--- src/rtl/display_pkg.sv ---
// Shared constants and types for the seven-segment scan driver and alarm sequencer.
// Segment patterns are active-low, bit6 = a ... bit0 = g.
package display_pkg;

  localparam logic [6:0] SEG_BLANK = 7'b1111111;
  localparam logic [6:0] SEG_0     = 7'b0000001;
  localparam logic [6:0] SEG_1     = 7'b1001111;
  localparam logic [6:0] SEG_2     = 7'b0010010;
  localparam logic [6:0] SEG_3     = 7'b0000110;
  localparam logic [6:0] SEG_4     = 7'b1001100;
  localparam logic [6:0] SEG_5     = 7'b0100100;
  localparam logic [6:0] SEG_6     = 7'b1100000;
  localparam logic [6:0] SEG_7     = 7'b0001111;
  localparam logic [6:0] SEG_8     = 7'b0000000;
  localparam logic [6:0] SEG_9     = 7'b0001100;

  typedef enum logic [1:0] {
    ALARM_IDLE     = 2'd0,
    ALARM_RINGING  = 2'd1,
    ALARM_SILENCED = 2'd2
  } alarm_state_e;

endpackage

--- src/rtl/display_scan_driver_if.sv ---
// Bundle of value sources, mode controls and pin-side outputs of the scan driver.
// The master side feeds time/alarm/set values; the slave side is the driver itself.
interface display_scan_driver_if #(
  parameter int NUM_DIGITS = 4
);

  logic                    one_second;
  logic [4*NUM_DIGITS-1:0] time_data;
  logic [4*NUM_DIGITS-1:0] alarm_data;
  logic [4*NUM_DIGITS-1:0] set_data;
  logic                    show_time;
  logic                    show_alarm;
  logic                    alarm_on;
  logic                    stop_alarm;
  logic [NUM_DIGITS-1:0]   blink_mask;
  logic [NUM_DIGITS-1:0]   digit_en_n;
  logic [6:0]              segment_n;
  logic                    sound_alarm;

  modport master (
    output one_second, time_data, alarm_data, set_data,
    output show_time, show_alarm, alarm_on, stop_alarm, blink_mask,
    input  digit_en_n, segment_n, sound_alarm
  );

  modport slave (
    input  one_second, time_data, alarm_data, set_data,
    input  show_time, show_alarm, alarm_on, stop_alarm, blink_mask,
    output digit_en_n, segment_n, sound_alarm
  );

endinterface

--- src/rtl/seg7_encoder.sv ---
// Combinational BCD to active-low seven-segment pattern; codes above 9 are blanked.
module seg7_encoder
  import display_pkg::*;
(
  input  logic [3:0] bcd_i,
  output logic [6:0] seg_n_o
);

  always_comb begin
    seg_n_o = SEG_BLANK;
    case (bcd_i)
      4'd0:    seg_n_o = SEG_0;
      4'd1:    seg_n_o = SEG_1;
      4'd2:    seg_n_o = SEG_2;
      4'd3:    seg_n_o = SEG_3;
      4'd4:    seg_n_o = SEG_4;
      4'd5:    seg_n_o = SEG_5;
      4'd6:    seg_n_o = SEG_6;
      4'd7:    seg_n_o = SEG_7;
      4'd8:    seg_n_o = SEG_8;
      4'd9:    seg_n_o = SEG_9;
      default: seg_n_o = SEG_BLANK;
    endcase
  end

endmodule

--- src/rtl/display_scan_driver.sv ---
// Multiplexed seven-segment scan driver with set-mode blinking and an alarm
// sequencer (idle / ringing / silenced) that drives a registered buzzer output.
module display_scan_driver
  import display_pkg::*;
#(
  parameter int NUM_DIGITS = 4,
  parameter int SCAN_DIV   = 50000,
  parameter int ALARM_SECS = 60
) (
  input  logic                   clk,
  input  logic                   reset,
  display_scan_driver_if.slave   disp
);

  localparam int IDX_W = (NUM_DIGITS > 1) ? $clog2(NUM_DIGITS) : 1;
  localparam int PRE_W = (SCAN_DIV > 1) ? $clog2(SCAN_DIV) : 1;
  localparam int SEC_W = $clog2(ALARM_SECS + 1);

  localparam logic [IDX_W-1:0] LAST_IDX  = IDX_W'(NUM_DIGITS - 1);
  localparam logic [PRE_W-1:0] LAST_PRE  = PRE_W'(SCAN_DIV - 1);
  localparam logic [SEC_W-1:0] SEC_LIMIT = SEC_W'(ALARM_SECS);

  logic [PRE_W-1:0]        presc_q;
  logic [IDX_W-1:0]        scan_idx_q;
  logic                    blink_phase_q;
  logic [NUM_DIGITS-1:0]   digit_en_n_q, digit_en_n_d;
  logic [6:0]              segment_n_q, segment_n_d;

  logic [4*NUM_DIGITS-1:0] src;
  logic                    set_mode;
  logic [3:0]              nibble;
  logic                    blink_bit;
  logic [6:0]              enc_seg;

  alarm_state_e            state_q, state_d;
  logic [SEC_W-1:0]        sec_cnt_q, sec_cnt_d;
  logic                    sound_q, sound_d;
  logic                    match;

  // Source selection and per-slot digit pick; time outranks alarm, set mode otherwise.
  always_comb begin
    set_mode     = !disp.show_time && !disp.show_alarm;
    src          = disp.set_data;
    if (disp.show_time)
      src = disp.time_data;
    else if (disp.show_alarm)
      src = disp.alarm_data;
    nibble       = 4'h0;
    blink_bit    = 1'b0;
    digit_en_n_d = '1;
    for (int i = 0; i < NUM_DIGITS; i++) begin
      if (scan_idx_q == IDX_W'(i)) begin
        nibble          = src[4*i +: 4];
        blink_bit       = disp.blink_mask[i];
        digit_en_n_d[i] = 1'b0;
      end
    end
  end

  seg7_encoder u_encoder (
    .bcd_i   (nibble),
    .seg_n_o (enc_seg)
  );

  always_comb begin
    segment_n_d = enc_seg;
    if (set_mode && blink_phase_q && blink_bit)
      segment_n_d = SEG_BLANK;
  end

  always_ff @(posedge clk or posedge reset) begin
    if (reset) begin
      presc_q       <= '0;
      scan_idx_q    <= '0;
      blink_phase_q <= 1'b0;
      digit_en_n_q  <= '1;
      segment_n_q   <= SEG_BLANK;
    end else begin
      if (presc_q == LAST_PRE) begin
        presc_q    <= '0;
        scan_idx_q <= (scan_idx_q == LAST_IDX) ? '0 : scan_idx_q + 1'b1;
      end else begin
        presc_q <= presc_q + 1'b1;
      end
      if (disp.one_second)
        blink_phase_q <= !blink_phase_q;
      digit_en_n_q <= digit_en_n_d;
      segment_n_q  <= segment_n_d;
    end
  end

  assign match = (disp.time_data == disp.alarm_data);

  always_ff @(posedge clk or posedge reset) begin
    if (reset) begin
      state_q   <= ALARM_IDLE;
      sec_cnt_q <= '0;
      sound_q   <= 1'b0;
    end else begin
      state_q   <= state_d;
      sec_cnt_q <= sec_cnt_d;
      sound_q   <= sound_d;
    end
  end

  // Dropping alarm_on while ringing beats both stop and timeout in the same cycle.
  always_comb begin
    state_d   = state_q;
    sec_cnt_d = sec_cnt_q;
    case (state_q)
      ALARM_IDLE: begin
        if (disp.alarm_on && match) begin
          state_d   = disp.stop_alarm ? ALARM_SILENCED : ALARM_RINGING;
          sec_cnt_d = '0;
        end
      end
      ALARM_RINGING: begin
        if (!disp.alarm_on) begin
          state_d = ALARM_IDLE;
        end else if (disp.stop_alarm) begin
          state_d = ALARM_SILENCED;
        end else if (disp.one_second) begin
          sec_cnt_d = sec_cnt_q + 1'b1;
          if (sec_cnt_q + 1'b1 == SEC_LIMIT)
            state_d = ALARM_SILENCED;
        end
      end
      ALARM_SILENCED: begin
        if (!match || !disp.alarm_on)
          state_d = ALARM_IDLE;
      end
      default: state_d = ALARM_IDLE;
    endcase
  end

  always_comb begin
    sound_d = (state_d == ALARM_RINGING);
  end

  assign disp.digit_en_n  = digit_en_n_q;
  assign disp.segment_n   = segment_n_q;
  assign disp.sound_alarm = sound_q;

endmodule

--- src/flat_wrapper.sv ---
// flat-port wrapper written by rule: the top's interface ports become plain ports
module display_scan_driver_flat import display_pkg::*;
#(
  parameter int NUM_DIGITS = 4,
  parameter int SCAN_DIV   = 50000,
  parameter int ALARM_SECS = 60
)
  (clk, reset, disp_one_second, disp_time_data, disp_alarm_data, disp_set_data, disp_show_time, disp_show_alarm, disp_alarm_on, disp_stop_alarm, disp_blink_mask, disp_digit_en_n, disp_segment_n, disp_sound_alarm);
  display_scan_driver_if #(.NUM_DIGITS(NUM_DIGITS)) disp_i ();
  input  logic clk;
  input  logic reset;
  input wire logic [$bits(disp_i.one_second)-1:0] disp_one_second;
  input wire logic [$bits(disp_i.time_data)-1:0] disp_time_data;
  input wire logic [$bits(disp_i.alarm_data)-1:0] disp_alarm_data;
  input wire logic [$bits(disp_i.set_data)-1:0] disp_set_data;
  input wire logic [$bits(disp_i.show_time)-1:0] disp_show_time;
  input wire logic [$bits(disp_i.show_alarm)-1:0] disp_show_alarm;
  input wire logic [$bits(disp_i.alarm_on)-1:0] disp_alarm_on;
  input wire logic [$bits(disp_i.stop_alarm)-1:0] disp_stop_alarm;
  input wire logic [$bits(disp_i.blink_mask)-1:0] disp_blink_mask;
  output wire logic [$bits(disp_i.digit_en_n)-1:0] disp_digit_en_n;
  output wire logic [$bits(disp_i.segment_n)-1:0] disp_segment_n;
  output wire logic [$bits(disp_i.sound_alarm)-1:0] disp_sound_alarm;
  assign disp_i.one_second = disp_one_second;
  assign disp_i.time_data = disp_time_data;
  assign disp_i.alarm_data = disp_alarm_data;
  assign disp_i.set_data = disp_set_data;
  assign disp_i.show_time = disp_show_time;
  assign disp_i.show_alarm = disp_show_alarm;
  assign disp_i.alarm_on = disp_alarm_on;
  assign disp_i.stop_alarm = disp_stop_alarm;
  assign disp_i.blink_mask = disp_blink_mask;
  assign disp_digit_en_n = disp_i.digit_en_n;
  assign disp_segment_n = disp_i.segment_n;
  assign disp_sound_alarm = disp_i.sound_alarm;
  display_scan_driver #(.NUM_DIGITS(NUM_DIGITS), .SCAN_DIV(SCAN_DIV), .ALARM_SECS(ALARM_SECS)) u_core (.clk(clk), .reset(reset), .disp(disp_i));
endmodule
--- config.mk ---
export PLATFORM = ihp-sg13g2
export DESIGN_NAME = display_scan_driver_flat
export DESIGN_NICKNAME = d
export VERILOG_FILES = /design/src/rtl/display_pkg.sv /design/src/rtl/display_scan_driver_if.sv /design/src/rtl/seg7_encoder.sv /design/src/rtl/display_scan_driver.sv /design/src/flat_wrapper.sv
export SDC_FILE = /design/constraint.sdc
export NUM_CORES = 1
export LEC_CHECK = 0
export BUFFER_PORTS_ARGS = -buffer_cell sg13g2_buf_2
export CORE_MARGIN = 20
export CORE_UTILIZATION = 54
export CTS_CLUSTER_DIAMETER = 80
export DETAILED_ROUTE_END_ITERATION = 8
export HOLD_SLACK_MARGIN = 0.12
export PLACE_DENSITY = 0.81
export SLEW_MARGIN = 40
export SYNTH_ARGS = -nofsm -noshare
export SYNTH_HDL_FRONTEND = slang
export SYNTH_SLANG_ARGS = --single-unit
--- constraint.sdc ---
create_clock -name clk -period 1.82 [get_ports clk]
set_input_delay 0.455 -clock clk [delete_from_list [all_inputs] [get_ports clk]]
set_output_delay 0.455 -clock clk [all_outputs]
set_load 0.005 [all_outputs]
--- ihp-sg13g2_excerpts/config.mk ---
# Excerpt of ihp-sg13g2/config.mk
# A value set with ?= is a default, which the design's own settings replace.
export DONT_USE_CELLS += \
sg13g2_lgcp_1 \
sg13g2_sighold \
sg13g2_slgcp_1 \
sg13g2_dfrbp_2
export IO_PLACER_V ?= Metal2
export IO_PLACER_H ?= Metal3
export CORE_MARGIN ?= 17.5
export PLACE_DENSITY ?= 0.65
export MIN_ROUTING_LAYER    ?= Metal2
export MAX_ROUTING_LAYER    ?= Metal5
--- ihp-sg13g2_excerpts/tech.lef ---
# Excerpt of ihp-sg13g2/lef/sg13g2_tech.lef
LAYER Metal1
  TYPE ROUTING ;
  DIRECTION HORIZONTAL ;
  PITCH 0.42 ;
  WIDTH 0.16 ;
END Metal1
LAYER Metal2
  TYPE ROUTING ;
  DIRECTION VERTICAL ;
  PITCH 0.48 ;
  WIDTH 0.20 ;
END Metal2
LAYER Metal3
  TYPE ROUTING ;
  DIRECTION HORIZONTAL ;
  PITCH 0.42 ;
  WIDTH 0.20 ;
END Metal3
LAYER Metal4
  TYPE ROUTING ;
  DIRECTION VERTICAL ;
  PITCH 0.48 ;
  WIDTH 0.20 ;
END Metal4
LAYER Metal5
  TYPE ROUTING ;
  DIRECTION HORIZONTAL ;
  PITCH 0.42 ;
  WIDTH 0.20 ;
END Metal5
# Excerpt of ihp-sg13g2/lef/sg13g2_stdcell.lef
SITE CoreSite
  CLASS CORE ;
  SIZE 0.48 BY 3.78 ;
END CoreSite
--- ihp-sg13g2_excerpts/setRC.tcl ---
# Excerpt of ihp-sg13g2/setRC.tcl
# kohm/um and pF/um, for estimates until the routed wires are extracted.
set_layer_rc -layer Metal2 -resistance 2.53519E-03 -capacitance 1.69121E-04
set_layer_rc -layer Metal3 -resistance 1.54329E-03 -capacitance 1.82832E-04
set_layer_rc -layer Metal4 -resistance 6.31424E-04 -capacitance 1.66454E-04
set_layer_rc -layer Metal5 -resistance 6.84051E-04 -capacitance 8.57431E-05
set_wire_rc -signal -resistance 2.07259E-03 -capacitance 1.73072E-04
set_wire_rc -clock -resistance 2.48603E-03 -capacitance 1.44812E-04
--- ihp-sg13g2_excerpts/cells.lib ---
/* Excerpt of the cell library that the flow read, with its values unchanged. It holds, for a
   selection of cell families, the type with the most total area after synthesis (run 1). Some cells
   of the worst setup path after synthesis (run 1) are included. Delay tables are given for some
   arcs of that path, cut to the rows and columns near its slews and loads. Of an arc's conditions,
   only those that set its delay on the path are kept. Everything else is left out. */
/* ihp-sg13g2/lib/sg13g2_stdcell_typ_1p20V_25C.lib */
library (sg13g2_stdcell_typ_1p20V_25C) {
  delay_model : table_lookup;
  capacitive_load_unit (1,pf);
  leakage_power_unit : "1pW";
  time_unit : "1ns";
  voltage_unit : "1V";
  input_threshold_pct_fall : 50;
  input_threshold_pct_rise : 50;
  nom_temperature : 25;
  nom_voltage : 1.2;
  output_threshold_pct_fall : 50;
  output_threshold_pct_rise : 50;
  slew_lower_threshold_pct_fall : 20;
  slew_lower_threshold_pct_rise : 20;
  slew_upper_threshold_pct_fall : 80;
  slew_upper_threshold_pct_rise : 80;
  operating_conditions (sg13g2_stdcell_typ_1p20V_25C) {
    process : 1;
    temperature : 25;
    voltage : 1.2;
  }
  lu_table_template (TIMING_DELAY_7x7ds1) {
    variable_1 : input_net_transition;
    variable_2 : total_output_net_capacitance;
  }
  cell (sg13g2_a221oi_1) {
    area : 14.5152;
    pin (Y) {
      direction : "output";
      function : "!((A1*A2)+(B1*B2)+C1)";
      timing () {
        related_pin : "A2";
        timing_sense : negative_unate;
        timing_type : combinational;
        when : "(A1 * B1 * !B2 * !C1)";
        cell_rise (TIMING_DELAY_7x7ds1) {
          index_1 ("0.0186, 0.0966");
          index_2 ("0.001, 0.0234");
          values ( \
            "0.118621, 0.318279", \
            "0.148888, 0.349803" \
          );
        }
      }
    }
    pin (A1) {
      direction : "input";
      capacitance : 0.00296655;
      rise_capacitance : 0.00294125;
      fall_capacitance : 0.00299185;
    }
    pin (A2) {
      direction : "input";
      capacitance : 0.00300247;
      rise_capacitance : 0.00305076;
      fall_capacitance : 0.00295419;
    }
    pin (B1) {
      direction : "input";
      capacitance : 0.00292453;
      rise_capacitance : 0.00291621;
      fall_capacitance : 0.00293285;
    }
    pin (B2) {
      direction : "input";
      capacitance : 0.00302059;
      rise_capacitance : 0.00308525;
      fall_capacitance : 0.00295594;
    }
    pin (C1) {
      direction : "input";
      capacitance : 0.0028559;
      rise_capacitance : 0.00293337;
      fall_capacitance : 0.00277843;
    }
  }
  cell (sg13g2_buf_1) {
    area : 7.2576;
    pin (X) {
      direction : "output";
      function : "A";
      timing () {
        related_pin : "A";
        timing_sense : positive_unate;
        timing_type : combinational;
        cell_fall (TIMING_DELAY_7x7ds1) {
          index_1 ("0.0186, 0.0966");
          index_2 ("0.001, 0.0234, 0.039");
          values ( \
            "0.0526983, 0.107891, 0.142774", \
            "0.0854813, 0.142136, 0.177085" \
          );
        }
      }
    }
    pin (A) {
      direction : "input";
      capacitance : 0.00226339;
      rise_capacitance : 0.00229273;
      fall_capacitance : 0.00223405;
    }
  }
  cell (sg13g2_dfrbpq_1) {
    area : 48.9888;
    cell_leakage_power : 510.516;
    pin (Q) {
      direction : "output";
      function : "IQ";
    }
    pin (CLK) {
      direction : "input";
      capacitance : 0.00276968;
      rise_capacitance : 0.00296935;
      fall_capacitance : 0.00253673;
    }
    pin (D) {
      direction : "input";
      capacitance : 0.00141962;
      rise_capacitance : 0.00140953;
      fall_capacitance : 0.00142972;
    }
    pin (RESET_B) {
      direction : "input";
      capacitance : 0.00508666;
      rise_capacitance : 0.00509659;
      fall_capacitance : 0.00507838;
    }
    ff (IQ,IQN) {
      clear : "RESET_B'";
      clocked_on : "CLK";
      next_state : "D";
    }
  }
  cell (sg13g2_mux4_1) {
    area : 38.1024;
    cell_leakage_power : 464.975;
    pin (X) {
      direction : "output";
      function : "(A0*(!S0*!S1))+(A1*(S0*!S1))+(A2*(!S0*S1))+(A3*(S0*S1))";
    }
    pin (A0) {
      direction : "input";
      capacitance : 0.0027824;
      rise_capacitance : 0.00282588;
      fall_capacitance : 0.00273892;
    }
    pin (A1) {
      direction : "input";
      capacitance : 0.00275974;
      rise_capacitance : 0.00280055;
      fall_capacitance : 0.00271894;
    }
    pin (A2) {
      direction : "input";
      capacitance : 0.00278105;
      rise_capacitance : 0.0028228;
      fall_capacitance : 0.0027393;
    }
    pin (A3) {
      direction : "input";
      capacitance : 0.00284281;
      rise_capacitance : 0.00288339;
      fall_capacitance : 0.00280222;
    }
    pin (S0) {
      direction : "input";
      capacitance : 0.00824878;
      rise_capacitance : 0.00983066;
      fall_capacitance : 0.0066669;
    }
    pin (S1) {
      direction : "input";
      capacitance : 0.00501805;
      rise_capacitance : 0.0050733;
      fall_capacitance : 0.0049628;
    }
  }
  cell (sg13g2_nand4_1) {
    area : 10.8864;
    pin (Y) {
      direction : "output";
      function : "!(A*B*C*D)";
      timing () {
        related_pin : "C";
        timing_sense : negative_unate;
        timing_type : combinational;
        cell_fall (TIMING_DELAY_7x7ds1) {
          index_1 ("0.0186, 0.0966, 0.174");
          index_2 ("0.001, 0.0234");
          values ( \
            "0.0791897, 0.257114", \
            "0.10484, 0.287102", \
            "0.122763, 0.31317" \
          );
        }
      }
      timing () {
        related_pin : "D";
        timing_sense : negative_unate;
        timing_type : combinational;
        cell_fall (TIMING_DELAY_7x7ds1) {
          index_1 ("0.0186, 0.0966");
          index_2 ("0.001, 0.0234, 0.039");
          values ( \
            "0.0829563, 0.26089, 0.383439", \
            "0.108794, 0.289985, 0.412895" \
          );
        }
      }
    }
    pin (A) {
      direction : "input";
      capacitance : 0.00287103;
      rise_capacitance : 0.00290247;
      fall_capacitance : 0.00283958;
    }
    pin (B) {
      direction : "input";
      capacitance : 0.00301034;
      rise_capacitance : 0.00310698;
      fall_capacitance : 0.00291369;
    }
    pin (C) {
      direction : "input";
      capacitance : 0.00302907;
      rise_capacitance : 0.00313842;
      fall_capacitance : 0.00291972;
    }
    pin (D) {
      direction : "input";
      capacitance : 0.00299934;
      rise_capacitance : 0.00312127;
      fall_capacitance : 0.00287742;
    }
  }
  cell (sg13g2_nor4_1) {
    area : 10.8864;
    pin (Y) {
      direction : "output";
      function : "!(A+B+C+D)";
      timing () {
        related_pin : "C";
        timing_sense : negative_unate;
        timing_type : combinational;
        cell_rise (TIMING_DELAY_7x7ds1) {
          index_1 ("0.0186, 0.0966, 0.174");
          index_2 ("0.001, 0.0234, 0.039");
          values ( \
            "0.0976314, 0.364548, 0.54786", \
            "0.121566, 0.390387, 0.574334", \
            "0.138547, 0.414868, 0.598958" \
          );
        }
      }
    }
    pin (A) {
      direction : "input";
      capacitance : 0.00298675;
      rise_capacitance : 0.0029524;
      fall_capacitance : 0.00302109;
    }
    pin (B) {
      direction : "input";
      capacitance : 0.003003;
      rise_capacitance : 0.00299387;
      fall_capacitance : 0.00301212;
    }
    pin (C) {
      direction : "input";
      capacitance : 0.00297233;
      rise_capacitance : 0.00298617;
      fall_capacitance : 0.00295848;
    }
    pin (D) {
      direction : "input";
      capacitance : 0.00283259;
      rise_capacitance : 0.00292446;
      fall_capacitance : 0.00274073;
    }
  }
  cell (sg13g2_o21ai_1) {
    area : 9.072;
    pin (Y) {
      direction : "output";
      function : "!((A1+A2)*B1)";
      timing () {
        related_pin : "A2";
        timing_sense : negative_unate;
        timing_type : combinational;
        cell_fall (TIMING_DELAY_7x7ds1) {
          index_1 ("0.0186, 0.0966, 0.174");
          index_2 ("0.001, 0.0234");
          values ( \
            "0.0393224, 0.133673", \
            "0.0625656, 0.168741", \
            "0.0752713, 0.197652" \
          );
        }
      }
    }
    pin (A1) {
      direction : "input";
      capacitance : 0.00337155;
      rise_capacitance : 0.00346418;
      fall_capacitance : 0.00327892;
    }
    pin (A2) {
      direction : "input";
      capacitance : 0.0033406;
      rise_capacitance : 0.00352754;
      fall_capacitance : 0.00315366;
    }
    pin (B1) {
      direction : "input";
      capacitance : 0.00320963;
      rise_capacitance : 0.00329962;
      fall_capacitance : 0.00311964;
    }
  }
  cell (sg13g2_xnor2_1) {
    area : 14.5152;
    cell_leakage_power : 194.767;
    pin (Y) {
      direction : "output";
      function : "!(A^B)";
      timing () {
        related_pin : "A";
        timing_sense : positive_unate;
        timing_type : combinational;
        when : "B";
        cell_rise (TIMING_DELAY_7x7ds1) {
          index_1 ("0.0186, 0.0966, 0.174");
          index_2 ("0.001, 0.0234, 0.039");
          values ( \
            "0.0729248, 0.140903, 0.184162", \
            "0.10391, 0.172873, 0.216345", \
            "0.125105, 0.195179, 0.238819" \
          );
        }
      }
    }
    pin (A) {
      direction : "input";
      capacitance : 0.00562179;
      rise_capacitance : 0.00565498;
      fall_capacitance : 0.0055886;
    }
    pin (B) {
      direction : "input";
      capacitance : 0.00508831;
      rise_capacitance : 0.00510961;
      fall_capacitance : 0.00506701;
    }
  }
}
Word level (Yosys, flattened, before mapping)
Memory sizes are Yosys's and may differ from the RTL's.
Index checks and enable logic that the tools add are counted.
{"block": "op_classes", "addsub": 3, "n_eq_ne": 13, "reduce_logical": 14, "muxes": 30}
{"op": "$mux W16", "n": 3}
{"op": "$mux W6", "n": 4}
{"op": "$add A16 B1 Y16 const B", "n": 1}
{"op": "$eq A16 B16 Y1", "n": 1}
{"op": "$eq A16 B16 Y1 const B", "n": 1}
{"op": "$mux W2", "n": 8}
{"op": "$mux W4", "n": 4}
{"op": "$pmux W6 S2", "n": 1}
{"op": "$mux W1", "n": 8}
{"op": "$mux W7", "n": 1}
{"op": "$add A6 B1 Y6 const B", "n": 1}
{"op": "$eq A2 B1 Y1 const B", "n": 3}
{"op": "$eq A2 B2 Y1 const B", "n": 3}
{"op": "$eq A6 B6 Y1 const B", "n": 1}
{"op": "$ne A2 B2 Y1 const B", "n": 3}
{"op": "$pmux W2 S3", "n": 1}
{"op": "$logic_not A1 Y1", "n": 5}
{"op": "$reduce_and A5 Y1", "n": 1}
{"op": "$logic_and A1 B1 Y1", "n": 4}
{"op": "$logic_not A2 Y1", "n": 2}
{"op": "$add A2 B1 Y2 const B", "n": 1}
{"op": "$ne A2 B1 Y1 const B", "n": 1}
{"op": "$reduce_bool A2 Y1", "n": 1}
{"op": "$logic_or A1 B1 Y1", "n": 1}
{"block": "word_totals", "output_inout_bits": 12, "wordCells": 69, "mem_bits_ro": 112, "regBits": 39, "memories": 1}
{"name": "(name not given)", "words": 16, "width": 7, "read_ports": 1, "rd_clocked_by_memory_dff": 0, "wr": 0, "line_no": "seg7_encoder.sv:11", "rtl": "case (bcd_i)"}

Logic depth before layout (Yosys ltp)
Gate-level depths: netlist (run 1).
{"block": "depth", "word_depth": 8, "ltp_mapped": 9}

Modules after synthesis
From an unflattened synthesis (run 1), not the netlist that was laid out.
{"block": "hier_totals", "hier_cells": 244, "hier_area_um2": 4245.7}
{"module": "display_scan_driver", "area_each_um2": 4026.2, "seq_area_each_um2": 1861.6, "instances": 1, "cells_per_inst": 220}
{"module": "seg7_encoder", "area_each_um2": 219.5, "seq_area_each_um2": 0.0, "instances": 1, "cells_per_inst": 24}

Worst setup path after synthesis (run 1)
No wires, ideal clock.
{"block": "synth_timing", "kind": "input-to-reg", "startpoint": "input disp_alarm_data[14]", "endpoint": "register u_core.sec_cnt_q[2]", "setup_time_ns": 0.122, "slack_ns": 0.393, "required_time_ns": 1.698, "stages": 7, "t_arrival_ns": 1.305, "cell_sequence": "xnor2_1 -> nand4_1 -> nor4_1 -> nand4_1 -> buf_1 -> a221oi_1 -> o21ai_1"}
{"block": "synth_between", "elab_chain_cells": 4}
{"item": "start, declared", "line_no": "flat_wrapper.sv:14", "rtl": "input wire logic [$bits(disp_i.alarm_data)-1:0] disp_alarm_data;"}
{"item": "$eq A16 B16 Y1", "line_no": "display_scan_driver.sv:92", "rtl": "assign match = (disp.time_data == disp.alarm_data);"}
{"item": "$logic_and A1 B1 Y1", "line_no": "display_scan_driver.sv:112", "rtl": "if (disp.alarm_on && match) begin"}
{"item": "$ne A2 B1 Y1 (no source line)"}
{"item": "$reduce_and A5 Y1 (no source line)"}
{"item": "end signal, assigned", "line_no": "display_scan_driver.sv:101", "rtl": "sec_cnt_q <= sec_cnt_d;"}
{"item": "end, declared", "line_no": "display_scan_driver.sv:36", "rtl": "logic [SEC_W-1:0] sec_cnt_q, sec_cnt_d;"}
Every way passes these cells.
A chain may end at the register's enable or synchronous reset.

Final worst setup path (run 1)
{"block": "layout_timing", "startpoint": "register u_core.scan_idx_q[1]", "endpoint": "register u_core.segment_n_q[0] (netlist: u_core.disp.segment_n[0])"}
{"block": "layout_between", "elab_chain_cells": 7, "elab_cells_between_ends": 15}
{"item": "start, declared", "line_no": "display_scan_driver.sv:24", "rtl": "logic [IDX_W-1:0] scan_idx_q;"}
{"item": "start signal, assigned", "line_no": "display_scan_driver.sv:81", "rtl": "scan_idx_q <= (scan_idx_q == LAST_IDX) ? '0 : scan_idx_q + 1'b1;"}
{"item": "$logic_not A2 Y1", "line_no": "display_scan_driver.sv:52", "rtl": "if (scan_idx_q == IDX_W'(i)) begin"}
{"item": "$mux W4 or $mux W1 (tied branches) (4 in series)", "line_no": "display_scan_driver.sv:52"}
{"item": "$mem_v2 Z16 W7 or $logic_and A1 B1 Y1 (tied branches)"}
{"item": "$mux W7 (*)", "line_no": "display_scan_driver.sv:67", "rtl": "if (set_mode && blink_phase_q && blink_bit)"}
{"item": "end signal, assigned", "line_no": "display_scan_driver.sv:88", "rtl": "segment_n_q <= segment_n_d;"}
{"item": "end, declared", "line_no": "display_scan_driver.sv:27", "rtl": "logic [6:0] segment_n_q, segment_n_d;"}
Mark *: on every way between the ends. The rest lies on a longest branch, timed or not.

Use of the excerpt's cells after synthesis (run 1)
{"cell_type": "dfrbpq_1", "n": 38, "area_um2": 1861.6}
{"cell_type": "mux4_1", "n": 9, "area_um2": 342.9}
{"cell_type": "xnor2_1", "n": 23, "area_um2": 333.8}
{"cell_type": "a221oi_1", "n": 7, "area_um2": 101.6}
{"cell_type": "o21ai_1", "n": 11, "area_um2": 99.8}
{"cell_type": "nand4_1", "n": 9, "area_um2": 98.0}
{"cell_type": "buf_1", "n": 2, "area_um2": 14.5}
{"cell_type": "nor4_1", "n": 1, "area_um2": 10.9}
{"cell_type": "other types (25)", "n": 146, "area_um2": 1627.5}
{"cell_type": "total", "n": 246, "area_um2": 4490.6}

Worst setup path after synthesis (run 1), arc by arc
No wires, ideal clock.
{"block": "synth_path_start", "kind": "input-to-reg", "port_arrival_ns": 0.4550}
{"cell_type": "xnor2_1", "pins": "A to Y", "edges": "rise to rise", "in_slew_ns": 0.0000, "output_load_pF": 0.0031, "arc_delay_ns": 0.0720, "t_out_ns": 0.5270}
{"cell_type": "nand4_1", "pins": "D to Y", "edges": "rise to fall", "in_slew_ns": 0.0546, "output_load_pF": 0.0030, "arc_delay_ns": 0.1106, "t_out_ns": 0.6375}
{"cell_type": "nor4_1", "pins": "C to Y", "edges": "fall to rise", "in_slew_ns": 0.0760, "output_load_pF": 0.0062, "arc_delay_ns": 0.1782, "t_out_ns": 0.8157}
{"cell_type": "nand4_1", "pins": "C to Y", "edges": "rise to fall", "in_slew_ns": 0.1691, "output_load_pF": 0.0022, "arc_delay_ns": 0.1321, "t_out_ns": 0.9478}
{"cell_type": "buf_1", "pins": "A to X", "edges": "fall to fall", "in_slew_ns": 0.0760, "output_load_pF": 0.0208, "arc_delay_ns": 0.1266, "t_out_ns": 1.0744}
{"cell_type": "a221oi_1", "pins": "A2 to Y", "edges": "fall to rise", "in_slew_ns": 0.0728, "output_load_pF": 0.0035, "arc_delay_ns": 0.1623, "t_out_ns": 1.2367}
{"cell_type": "o21ai_1", "pins": "A2 to Y", "edges": "rise to fall", "in_slew_ns": 0.1159, "output_load_pF": 0.0014, "arc_delay_ns": 0.0678, "t_out_ns": 1.3045}
{"block": "synth_capture", "t_arrival_ns": 1.3045, "required_time_ns": 1.6978, "slack_ns": 0.3933}

==> results.sh, run 1 <==
export IMPL_wl_metal2_mm=4.93
export IMPL_grt_max_degree=9
export IMPL_hold_violations=0
export IMPL_fin_setup_tns_ns=0
export IMPL_cts_max_path_buffers=2
export IMPL_cp_max_fo=8
export IMPL_yosysWarnings=1
export IMPL_synth_fp_nets=305
export IMPL_outcome="finished clean"
export IMPL_yosys_area_top_type="dfrbpq_1"
export IMPL_yosysTopAreaCellShare_pct=41.5
export IMPL_yosys_top_cells_area="dfrbpq_1, mux4_1, xnor2_1, mux2_1, buf_16"
export IMPL_die_x_um=131
export IMPL_p_per_area_mw_per_mm2=328
export IMPL_initial_core_util_pct=56.9
export IMPL_pre_cts_ws_ns=0.197
export IMPL_clk_pin_slew_ns=0.04
export IMPL_finalNonFillerCells=337
export IMPL_cp_start_kind="flop"
export IMPL_end_kind="flop"
export IMPL_die_area_mm2=0.0172
export IMPL_hp_class="flop to flop"
export IMPL_wirelength_mm=8.35
export IMPL_power_switching_uw=278
export IMPL_combPwrFrac_pct=11.1
export IMPL_p_int_mw=1.43
export IMPL_core_area_mm2=0.00789
export IMPL_drt_pass1_iterations=4
export IMPL_ys_seq_area_share_pct=41.5
export IMPL_fin_area_mm2=0.00520
export IMPL_wl_metal3_mm=3.36
export IMPL_wl_metal4_um=64
export IMPL_nets=396
export IMPL_clk_latency_ns=0.22
export IMPL_detail_route_antenna_nets=0
export IMPL_clkPwrFrac_pct=21.5
export IMPL_setup_slack_ns=0.211
export IMPL_grt_util_all_layers_pct=6.95
export IMPL_grt_pass1_wl_mm=13.4
export IMPL_antenna_found_initial=0
export IMPL_drc=0
export IMPL_synth_area_mm2=0.00449
export IMPL_rsz0062_at_grt="no"
export IMPL_p_sw_share_pct=16.3
export IMPL_gp_congestion=0.555
export IMPL_cts_hold_buffers_added=0
export IMPL_cp_required_ns=1.90
export IMPL_overflow=0
export IMPL_drive_gt1_share_pct=27.6
export IMPL_vias=1958
export IMPL_endpoint="u_core.disp.segment_n[0]"
export IMPL_row_count=23
export IMPL_cts_buffers=9
export IMPL_grt_pass1_vias=2078
export IMPL_synth_main_ff_cell="dfrbpq_1"
export IMPL_cp_arrival_ns=1.69
export IMPL_syn2layout_area_growth_pct=15.8
export IMPL_clock_skew_ns=0.00565
export IMPL_ff2ff_path_depth=7
export IMPL_worstSetupStartpoint="u_core.scan_idx_q[1]"
export IMPL_setup_viol=0
export IMPL_drv_cap=0
export IMPL_hpwl_mm=6.98
export IMPL_final_max_slew_viol_count=0
export IMPL_final_util_pct=65.9
export IMPL_placed_area_mm2=0.00506
export IMPL_syn_avg_cell_area_um2=18.3
export IMPL_wl_per_cell_um=24.8
export IMPL_ys_seq_elements=38
export IMPL_clkSinkCount=38
export IMPL_htree_levels=3
export IMPL_ctsResizeCount=0
export IMPL_cts_tree="built"
export IMPL_die_y_um=131
export IMPL_max_slew_margin_pct=87.5
export IMPL_r2r_start="u_core.scan_idx_q[1]"
export IMPL_viasPerCell=5.81
export IMPL_drv_fanout=0
export IMPL_dp_cells=326
export IMPL_pwr_share_seq_pct=67.4
export IMPL_vdd_ir_drop_max_v=0.00281
export IMPL_p_leak_nw=196
export IMPL_netlist_instances=246
export IMPL_tightest_slew_ns=0.314
export IMPL_cts_setup_buffers=0
export IMPL_finalCritPeriodShare_pct=88.4
export IMPL_synthMostInstantiatedCell="dfrbpq_1"
export IMPL_netlist_cell_type_count=33
export IMPL_rrSetupSlack_ns=0.21
export IMPL_critPathKind="flop to flop"
export IMPL_antennaDiodeCount=0
export IMPL_num_io_pins=71
export IMPL_taps=0
export IMPL_synth_commonest_cells="dfrbpq_1, inv_1, xnor2_1, nor2_1"
export IMPL_fin_crit_ns=1.61
export IMPL_dr_first_iter_drc_count=155
export IMPL_timing_rr_end="u_core.disp.segment_n[0]"
export IMPL_cts_root_buf="buf_4"
export IMPL_clock_fmax_mhz=621
export IMPL_io_buffers=70
==> cell type report <==
type	instances	area, um2
clock buffers	9	131
clock inverters	2	10.9
fillers	405	2690
inverters	27	151
multi-input cells	174	2270
flip-flops and latches	38	1860
repair buffers	87	777
==> critical path, stage by stage (launching register included) <==
cell,delay [ns]
dfrbpq_1,0.32
buf_8,0.15
buf_1,0.15
mux2_1,0.20
mux4_1,0.21
a21oi_2,0.13
o21ai_1,0.19
a221oi_1,0.12
==> cell usage in the layout, fill, tap and decap left out, types with 7 or more instances in the layout <==
| master | Yosys | layout |
|---|---|---|
| inv_1 | 25 | 27 |
| and2_1 | 7 | 7 |
| nor2b_1 | 7 | 7 |
| buf_1 | 2 | 15 |
| a221oi_1 | 7 | 7 |
| nand3_1 | 7 | 7 |
| mux2_1 | 13 | 13 |
| xnor2_1 | 23 | 23 |
| dfrbpq_1 | 38 | 38 |
| nor2_1 | 16 | 16 |
| a21oi_1 | 7 | 7 |
| buf_4 | 1 | 9 |
| buf_2 | 0 | 71 |
| xor2_1 | 11 | 11 |
| o21ai_1 | 11 | 11 |
| nand4_1 | 9 | 9 |
| mux4_1 | 9 | 9 |
| nand2_1 | 13 | 13 |
==> state kept, by name, summed over array words and instances, names as in the netlist <==
register	flops
u_core.presc_q	16
u_core.disp.segment_n	7
u_core.sec_cnt_q	6
u_core.disp.digit_en_n	4
u_core.scan_idx_q	2
u_core.blink_phase_q	1
u_core.disp.sound_alarm	1
u_core.state_q	1
==> through the flow <==
step | power [mW] | hold slack [ns]
after floorplan | 1.26 | 0.256
after global placement | 1.35 | 0.279
after detailed placement | 1.35 | 0.280
after CTS | 1.72 | 0.296
after global routing | 1.77 | 0.306
final | 1.71 | 0.292
==> per-layer routing <==
metal	share of wire, %	global-route usage, %	vias up
Metal4	0.77	0	0
Metal3	40	9.96	17
Metal2	59	19.0	867
Metal5	0	0	-
Metal1	-	-	1074
==> how the worst min path moves through the flow <==
stage	start	to	slack, ns	cells past startpoint
global route	u_core.presc_q[7]	u_core.presc_q[7]	0.31	1
CTS	u_core.blink_phase_q	u_core.blink_phase_q	0.30	1
floorplan	u_core.blink_phase_q	u_core.blink_phase_q	0.26	1
finish	u_core.blink_phase_q	u_core.blink_phase_q	0.29	1
detailed placement	u_core.blink_phase_q	u_core.blink_phase_q	0.28	1
global placement	u_core.presc_q[13]	u_core.presc_q[13]	0.28	1
==> cell families (layout without fill, tap and decap cells) <==
kind of cell    Yosys count  after routing  share of synthesized area [%]
buf+inv                  34            125                           8.04
compound gates           29             29                           7.15
simple gates             88             88                           19.0
xor+xnor                 34             34                           11.0
mux                      23             23                           13.3
flops                    38             38                           41.5
==> power groups by stage <==
stage / logic, mW / clock network (mW) / registers [mW]
2_1_floorplan: 0.0983 / 0 / 1.16
3_3_place_gp: 0.185 / 0 / 1.16
3_5_place_dp: 0.190 / 0 / 1.16
4_1_cts: 0.191 / 0.376 / 1.15
5_1_grt: 0.210 / 0.409 / 1.15
6_report: 0.190 / 0.366 / 1.15
Note: power is estimated with default switching activity, not from simulation.
==> run 2, diff against run 1 <==
--- a/config.mk
+++ b/config.mk
@@ -5,9 +5,9 @@
 export SDC_FILE = /design/constraint.sdc
 export NUM_CORES = 1
 export LEC_CHECK = 0
+export ABC_AREA = 1
 export BUFFER_PORTS_ARGS = -buffer_cell sg13g2_buf_2
-export CORE_MARGIN = 20
-export CORE_UTILIZATION = 54
+export CORE_UTILIZATION = 53
 export CTS_CLUSTER_DIAMETER = 80
 export DETAILED_ROUTE_END_ITERATION = 8
 export HOLD_SLACK_MARGIN = 0.12
==> run 2 against run 1 <==
Against the previous run: routed wire length up 12%; clock skew increased by 0.0026 ns; clock-buffer cell count stayed put; critical path type unchanged.
==> results.sh, run 2 <==
export IMPL_setup_slack_ns=0.210
export IMPL_crit_chain="inv_1 > nand2_1 > inv_1 > buf_1 > nand2_1 > nand4_1 > nand2_1 > a21oi_1 > o21ai_1 > nand2_1 > nor3_1"
export IMPL_finalPower_mw=1.71
export IMPL_yosys_area_top_type="dfrbpq_1"
export IMPL_row_count=23
export IMPL_finalCritPeriodShare_pct=88.5
export IMPL_num_io_pins=71
export IMPL_setup_viol=0
export IMPL_cts_buffers=9
export IMPL_wirelength_mm=9.39
export IMPL_drv_cap=0
export IMPL_clock_skew_ns=0.00827
export IMPL_outcome="finished clean"
export IMPL_cts_tree="built"
export IMPL_cp_common_cell="nand2_1"
export IMPL_r2r_start="u_core.scan_idx_q[0]"
export IMPL_viasPerCell=5.77
export IMPL_crit_buf_inv=3
export IMPL_wl_metal3_mm=4.19
export IMPL_drt_pass1_iterations=4
export IMPL_synth_fp_nets=368
export IMPL_regMostFlops="u_core.presc_q"
export IMPL_hpwl_mm=7.76
export IMPL_final_util_pct=65.6
export IMPL_yosysWarnings=1
export IMPL_cts_max_path_buffers=2
export IMPL_cts_setup_buffers=0
export IMPL_io_buffers=70
export IMPL_final_max_slew_viol_count=0
export IMPL_fin_crit_ns=1.61
export IMPL_p_leak_nw=184
export IMPL_p_per_area_mw_per_mm2=340
export IMPL_slowest_delay_ns=0.20
export IMPL_wl_per_cell_um=23.4
export IMPL_overflow=0
export IMPL_hp_class="flop to flop"
export IMPL_initial_core_util_pct=54.4
export IMPL_gp_congestion=0.544
export IMPL_final_common_cell="buf_2"
export IMPL_wl_metal2_mm=4.76
export IMPL_cp_arrival_ns=1.69
export IMPL_die_x_um=124
export IMPL_wl_metal4_um=368
export IMPL_max_slew_margin_pct=84.7
export IMPL_synth_main_ff_cell="dfrbpq_1"
export IMPL_grt_util_all_layers_pct=8.67
export IMPL_rrSetupSlack_ns=0.21
export IMPL_taps=0
export IMPL_clkSinkCount=38
export IMPL_netlist_cell_type_count=24
export IMPL_cp_max_fo=8
export IMPL_syn_avg_cell_area_um2=13.5
export IMPL_ctsResizeCount=0
export IMPL_clock_fmax_mhz=621
export IMPL_nets=461
export IMPL_clk_pin_slew_ns=0.04
export IMPL_cts_root_buf="buf_4"
export IMPL_netlist_instances=309
export IMPL_vdd_ir_drop_max_v=0.00996
export IMPL_cp_slowest_cell="dfrbpq_1"
export IMPL_fin_area_mm2=0.00504
export IMPL_hold_violations=0
export IMPL_cp_start_kind="flop"
export IMPL_critPathKind="flop to flop"
export IMPL_core_area_mm2=0.00768
export IMPL_largest_register_ffs=16
export IMPL_path_depth=11
export IMPL_layout_common_cells="buf_2, nand2_1, inv_1"
export IMPL_crit_family="simple AND/OR/NAND/NOR gates"
export IMPL_yosysTopAreaCellShare_pct=44.6
export IMPL_die_y_um=124
export IMPL_clk_latency_ns=0.23
export IMPL_cp_required_ns=1.90
export IMPL_grt_pass1_vias=2348
export IMPL_timing_rr_end="u_core.disp.segment_n[2]"
export IMPL_drive_gt1_share_pct=21.4
export IMPL_rsz0062_at_grt="no"
export IMPL_vias=2320
export IMPL_dp_cells=391
export IMPL_ys_seq_area_share_pct=44.6
export IMPL_cts_hold_buffers_added=0
export IMPL_htree_levels=3
export IMPL_dr_first_iter_drc_count=168
export IMPL_yosys_top_cells_area="dfrbpq_1, nand2_1, inv_1, nor2_1, a21oi_1"
export IMPL_grt_pass1_wl_mm=14.8
export IMPL_die_area_mm2=0.0153
export IMPL_drc=0
export IMPL_antenna_found_initial=0
export IMPL_pre_cts_ws_ns=0.173
export IMPL_hold_slack_ns=0.283
export IMPL_ff2ff_path_depth=11
export IMPL_tightest_slew_ns=0.382
export IMPL_endpoint="u_core.disp.segment_n[2]"
export IMPL_worstSetupStartpoint="u_core.scan_idx_q[0]"
export IMPL_antennaDiodeCount=0
export IMPL_end_kind="flop"
export IMPL_synthMostInstantiatedCell="nand2_1"
export IMPL_placed_area_mm2=0.00490
export IMPL_fin_setup_tns_ns=0
export IMPL_detail_route_antenna_nets=0
export IMPL_grt_max_degree=9
export IMPL_synth_commonest_cells="nand2_1, inv_1, dfrbpq_1, nor2_1, a21oi_1"
export IMPL_drv_fanout=0
export IMPL_synth_area_mm2=0.00418
export IMPL_finalNonFillerCells=402
export IMPL_syn2layout_area_growth_pct=20.7
export IMPL_ys_seq_elements=38
-- run 2: changes by cell type after synthesis, moves of 5 or more --
cell / delta
inv_1: +24
nor2_1: +12
a22oi_1: +9
xnor2_1: -13
nand2_1: +51
mux4_1: -9
and2_1: -5
nand3_1: +13
a21oi_1: +14
mux2_1: -13
-- run 2: routing by layer --
metal   GRT usage (%)  share of wire, %  up-vias
Metal1              -                 -     1218
Metal2           22.6                51     1038
Metal3           13.2                45       58
Metal4         0.0923               3.9        6
Metal5         0.0464              0.77        -
-- run 2: kinds of logic after synthesis --
kind of cell	Yosys count	share of synthesized area, %
compound gates	44	10.7
xor+xnor	18	6.26
flops	38	44.6
buf+inv	54	7.26
simple gates	155	31.2
-- run 2: cell type report --
class / instances / area [um2]
Clock inverter: 2 / 10.9
Sequential cell: 38 / 1860
Clock buffer: 9 / 131
Fill cell: 429 / 2640
Inverter: 49 / 267
Multi-Input combinational cell: 217 / 2010
Timing Repair Buffer: 87 / 758
-- run 2: how the worst min path moves through the flow --
stage	from	endpoint	slack (ns)	depth (start not counted)
CTS	u_core.blink_phase_q	u_core.blink_phase_q	0.28	1
detailed placement	u_core.blink_phase_q	u_core.blink_phase_q	0.27	1
global route	u_core.presc_q[0]	u_core.presc_q[0]	0.30	1
global placement	u_core.presc_q[0]	u_core.presc_q[0]	0.27	1
floorplan	u_core.blink_phase_q	u_core.blink_phase_q	0.26	1
finish	u_core.presc_q[7]	u_core.presc_q[7]	0.28	1
-- run 2: power by group --
part	switching, mW	internal, mW
registers	0.00836	1.16
logic	0.0919	0.0845
clock network	0.185	0.184
total	0.285	1.43
-- run 2: worst register-to-register path: stages, from the launching register on --
cell and delay (ns):
dfrbpq_1 0.20, inv_1 0.07, nand2_1 0.09, inv_1 0.16
buf_1 0.13, nand2_1 0.04, nand4_1 0.11, nand2_1 0.07
a21oi_1 0.14, o21ai_1 0.16, nand2_1 0.18, nor3_1 0.12
==> run 3, diff against run 2 <==
--- a/config.mk
+++ b/config.mk
@@ -7,11 +7,11 @@
 export LEC_CHECK = 0
 export ABC_AREA = 1
 export BUFFER_PORTS_ARGS = -buffer_cell sg13g2_buf_2
-export CORE_UTILIZATION = 53
+export CORE_UTILIZATION = 58
 export CTS_CLUSTER_DIAMETER = 80
 export DETAILED_ROUTE_END_ITERATION = 8
 export HOLD_SLACK_MARGIN = 0.12
-export PLACE_DENSITY = 0.81
+export PLACE_DENSITY = 0.88
 export SLEW_MARGIN = 40
 export SYNTH_ARGS = -nofsm -noshare
 export SYNTH_HDL_FRONTEND = slang
==> constraint.sdc (replaced) <==
create_clock -name clk -period 2 [get_ports clk]
set_input_delay 0.5 -clock clk [delete_from_list [all_inputs] [get_ports clk]]
set_output_delay 0.5 -clock clk [all_outputs]
set_load 0.005 [all_outputs]
==> run 3 against run 2 <==
Against the previous run: largest cell class unchanged; global-route usage increased by 0.11 points; critical path type unchanged; sequential share of layout area is 0.31 points higher; critical path depth down 2; routed wire length fell by 4.6%; highest routed layer is now Metal4; critical endpoint is now u_core.presc_q[15].
==> results.sh, run 3 (synthesis results as in run 2) <==
export IMPL_grt_max_degree=9
export IMPL_end_kind="flop"
export IMPL_p_per_area_mw_per_mm2=313
export IMPL_fin_crit_ns=1.70
export IMPL_cp_common_cell="nor3_2"
export IMPL_final_common_cell="buf_2"
export IMPL_cts_max_path_buffers=2
export IMPL_cts_hold_buffers_added=0
export IMPL_num_io_pins=71
export IMPL_grt_pass1_vias=2268
export IMPL_clock_fmax_mhz=589
export IMPL_fin_setup_tns_ns=0
export IMPL_wl_per_cell_um=22.6
export IMPL_p_leak_nw=150
export IMPL_cts_buffers=9
export IMPL_io_buffers=70
export IMPL_cts_tree="built"
export IMPL_setup_slack_ns=0.302
export IMPL_rrSetupSlack_ns=0.30
export IMPL_taps=0
export IMPL_ff2ff_path_depth=9
export IMPL_gp_congestion=0.520
export IMPL_hold_slack_ns=0.285
export IMPL_worstHoldPathCells=1
export IMPL_fill_cells=351
export IMPL_grt_util_all_layers_pct=8.79
export IMPL_overflow=0
export IMPL_hp_class="flop to flop"
export IMPL_cp_required_ns=2.11
export IMPL_ctsResizeCount=0
export IMPL_p_int_mw=1.30
export IMPL_crit_buf_inv=0
export IMPL_syn2layout_area_growth_pct=19.7
export IMPL_nets=455
export IMPL_largest_register_ffs=16
export IMPL_detail_route_antenna_nets=0
export IMPL_drc=0
export IMPL_setup_viol=0
export IMPL_vdd_ir_drop_max_v=0.00363
export IMPL_cp_slowest_cell="nand4_1"
export IMPL_cp_arrival_ns=1.81
export IMPL_pwr_share_seq_pct=67.9
export IMPL_layout_common_cells="buf_2, nand2_1, inv_1"
export IMPL_multi_input_area_mm2=0.00201
export IMPL_combPwrFrac_pct=10.2
export IMPL_cts_root_buf="buf_4"
export IMPL_tightest_slew_ns=0.265
export IMPL_wirelength_mm=8.95
export IMPL_power_switching_uw=266
export IMPL_drv_fanout=0
export IMPL_drt_pass1_iterations=4
export IMPL_clk_pin_slew_ns=0.04
export IMPL_cp_start_kind="flop"
export IMPL_die_area_mm2=0.0144
export IMPL_finalCritPeriodShare_pct=84.9
export IMPL_hold_violations=0
export IMPL_drv_cap=0
export IMPL_regMostFlops="u_core.presc_q"
export IMPL_path_depth=9
export IMPL_antennaDiodeCount=0
export IMPL_ff_latch_area_mm2=0.00186
export IMPL_finalPower_mw=1.57
export IMPL_core_area_mm2=0.00703
export IMPL_dr_first_iter_drc_count=156
export IMPL_drive_gt1_share_pct=22.0
export IMPL_clkSinkCount=38
export IMPL_row_count=22
export IMPL_outcome="finished clean"
export IMPL_crit_chain="nand2_2 > nor3_2 > nand4_1 > nor3_2 > nand3_1 > nor3_2 > nand2_2 > nand2b_2 > nor2b_2"
export IMPL_rsz0062_at_grt="no"
export IMPL_hpwl_mm=7.27
export IMPL_htree_levels=3
export IMPL_max_slew_margin_pct=89.4
export IMPL_die_x_um=120
export IMPL_clock_skew_ns=0.00452
export IMPL_crit_family="simple AND/OR/NAND/NOR gates"
export IMPL_critPathKind="flop to flop"
export IMPL_final_max_slew_viol_count=0
export IMPL_vias=2289
export IMPL_initial_core_util_pct=59.5
export IMPL_cts_setup_buffers=0
export IMPL_clk_latency_ns=0.23
export IMPL_die_y_um=120
export IMPL_pre_cts_ws_ns=0.244
export IMPL_slowest_delay_ns=0.28
export IMPL_clkPwrFrac_pct=21.8
export IMPL_viasPerCell=5.78
export IMPL_grt_pass1_wl_mm=13.8
export IMPL_antenna_found_initial=0
export IMPL_p_sw_share_pct=17.0
export IMPL_cp_max_fo=5
run 3: cell types whose count changed in the layout (fill, tap and decap cells not counted):
| cell | change |
|---|---|
| buf_2 | +1 |
| buf_1 | -7 |
run 3: final cells by class:
class,count,area share [%]
repair buffers,81,14.3
multi-input cells,217,40.3
clock inverters,2,0.218
clock buffers,9,2.61
inverters,49,5.34
flip-flops and latches,38,37.2
run 3: final timing paths:
| path | from | end |
|---|---|---|
| max in group asynchronous | reset | u_core.presc_q[13] |
| setup / recovery | u_core.presc_q[0] | u_core.presc_q[15] |
| hold / removal | u_core.presc_q[7] | u_core.presc_q[7] |
| hold reg to reg | u_core.presc_q[7] | u_core.presc_q[7] |
| min in group asynchronous | reset | u_core.disp.digit_en_n[1] |
| setup reg to reg | u_core.presc_q[0] | u_core.presc_q[15] |
run 3: power by group through the flow:
stage               clock (mW)  combinational (mW)  sequential (mW)
global placement             0               0.154             1.08
CTS                      0.349               0.160             1.06
detailed placement           0               0.159             1.08
global route             0.380               0.178             1.06
floorplan                    0              0.0738             1.07
finish                   0.342               0.160             1.06
run 3: worst register-to-register path, stage delays in order, from the launching register on:
cell,delay (ns)
dfrbpq_1,0.22
nand2_2,0.09
nor3_2,0.16
nand4_1,0.28
nor3_2,0.20
nand3_1,0.23
nor3_2,0.18
nand2_2,0.09
nand2b_2,0.04
nor2b_2,0.09
run 3: metal layers:
layer | vias to the layer above | global-route usage [%] | wire length (um) | part of all wire (%)
Metal4 | 0 | 0 | 542 | 6.1
Metal5 | - | 0 | 0 | 0
Metal1 | 1209 | - | - | -
Metal2 | 1000 | 22.9 | 4480 | 50
Metal3 | 80 | 13.4 | 3940 | 44
run 3: through the flow:
step,util (%),instances,cell area [um2]
3_3_place_gp,69.1,385,4860
2_1_floorplan,-,309,4180
4_1_cts,71.2,396,5000
5_1_grt,71.2,396,5000
6_report,71.2,396,5000
3_5_place_dp,69.1,385,4860
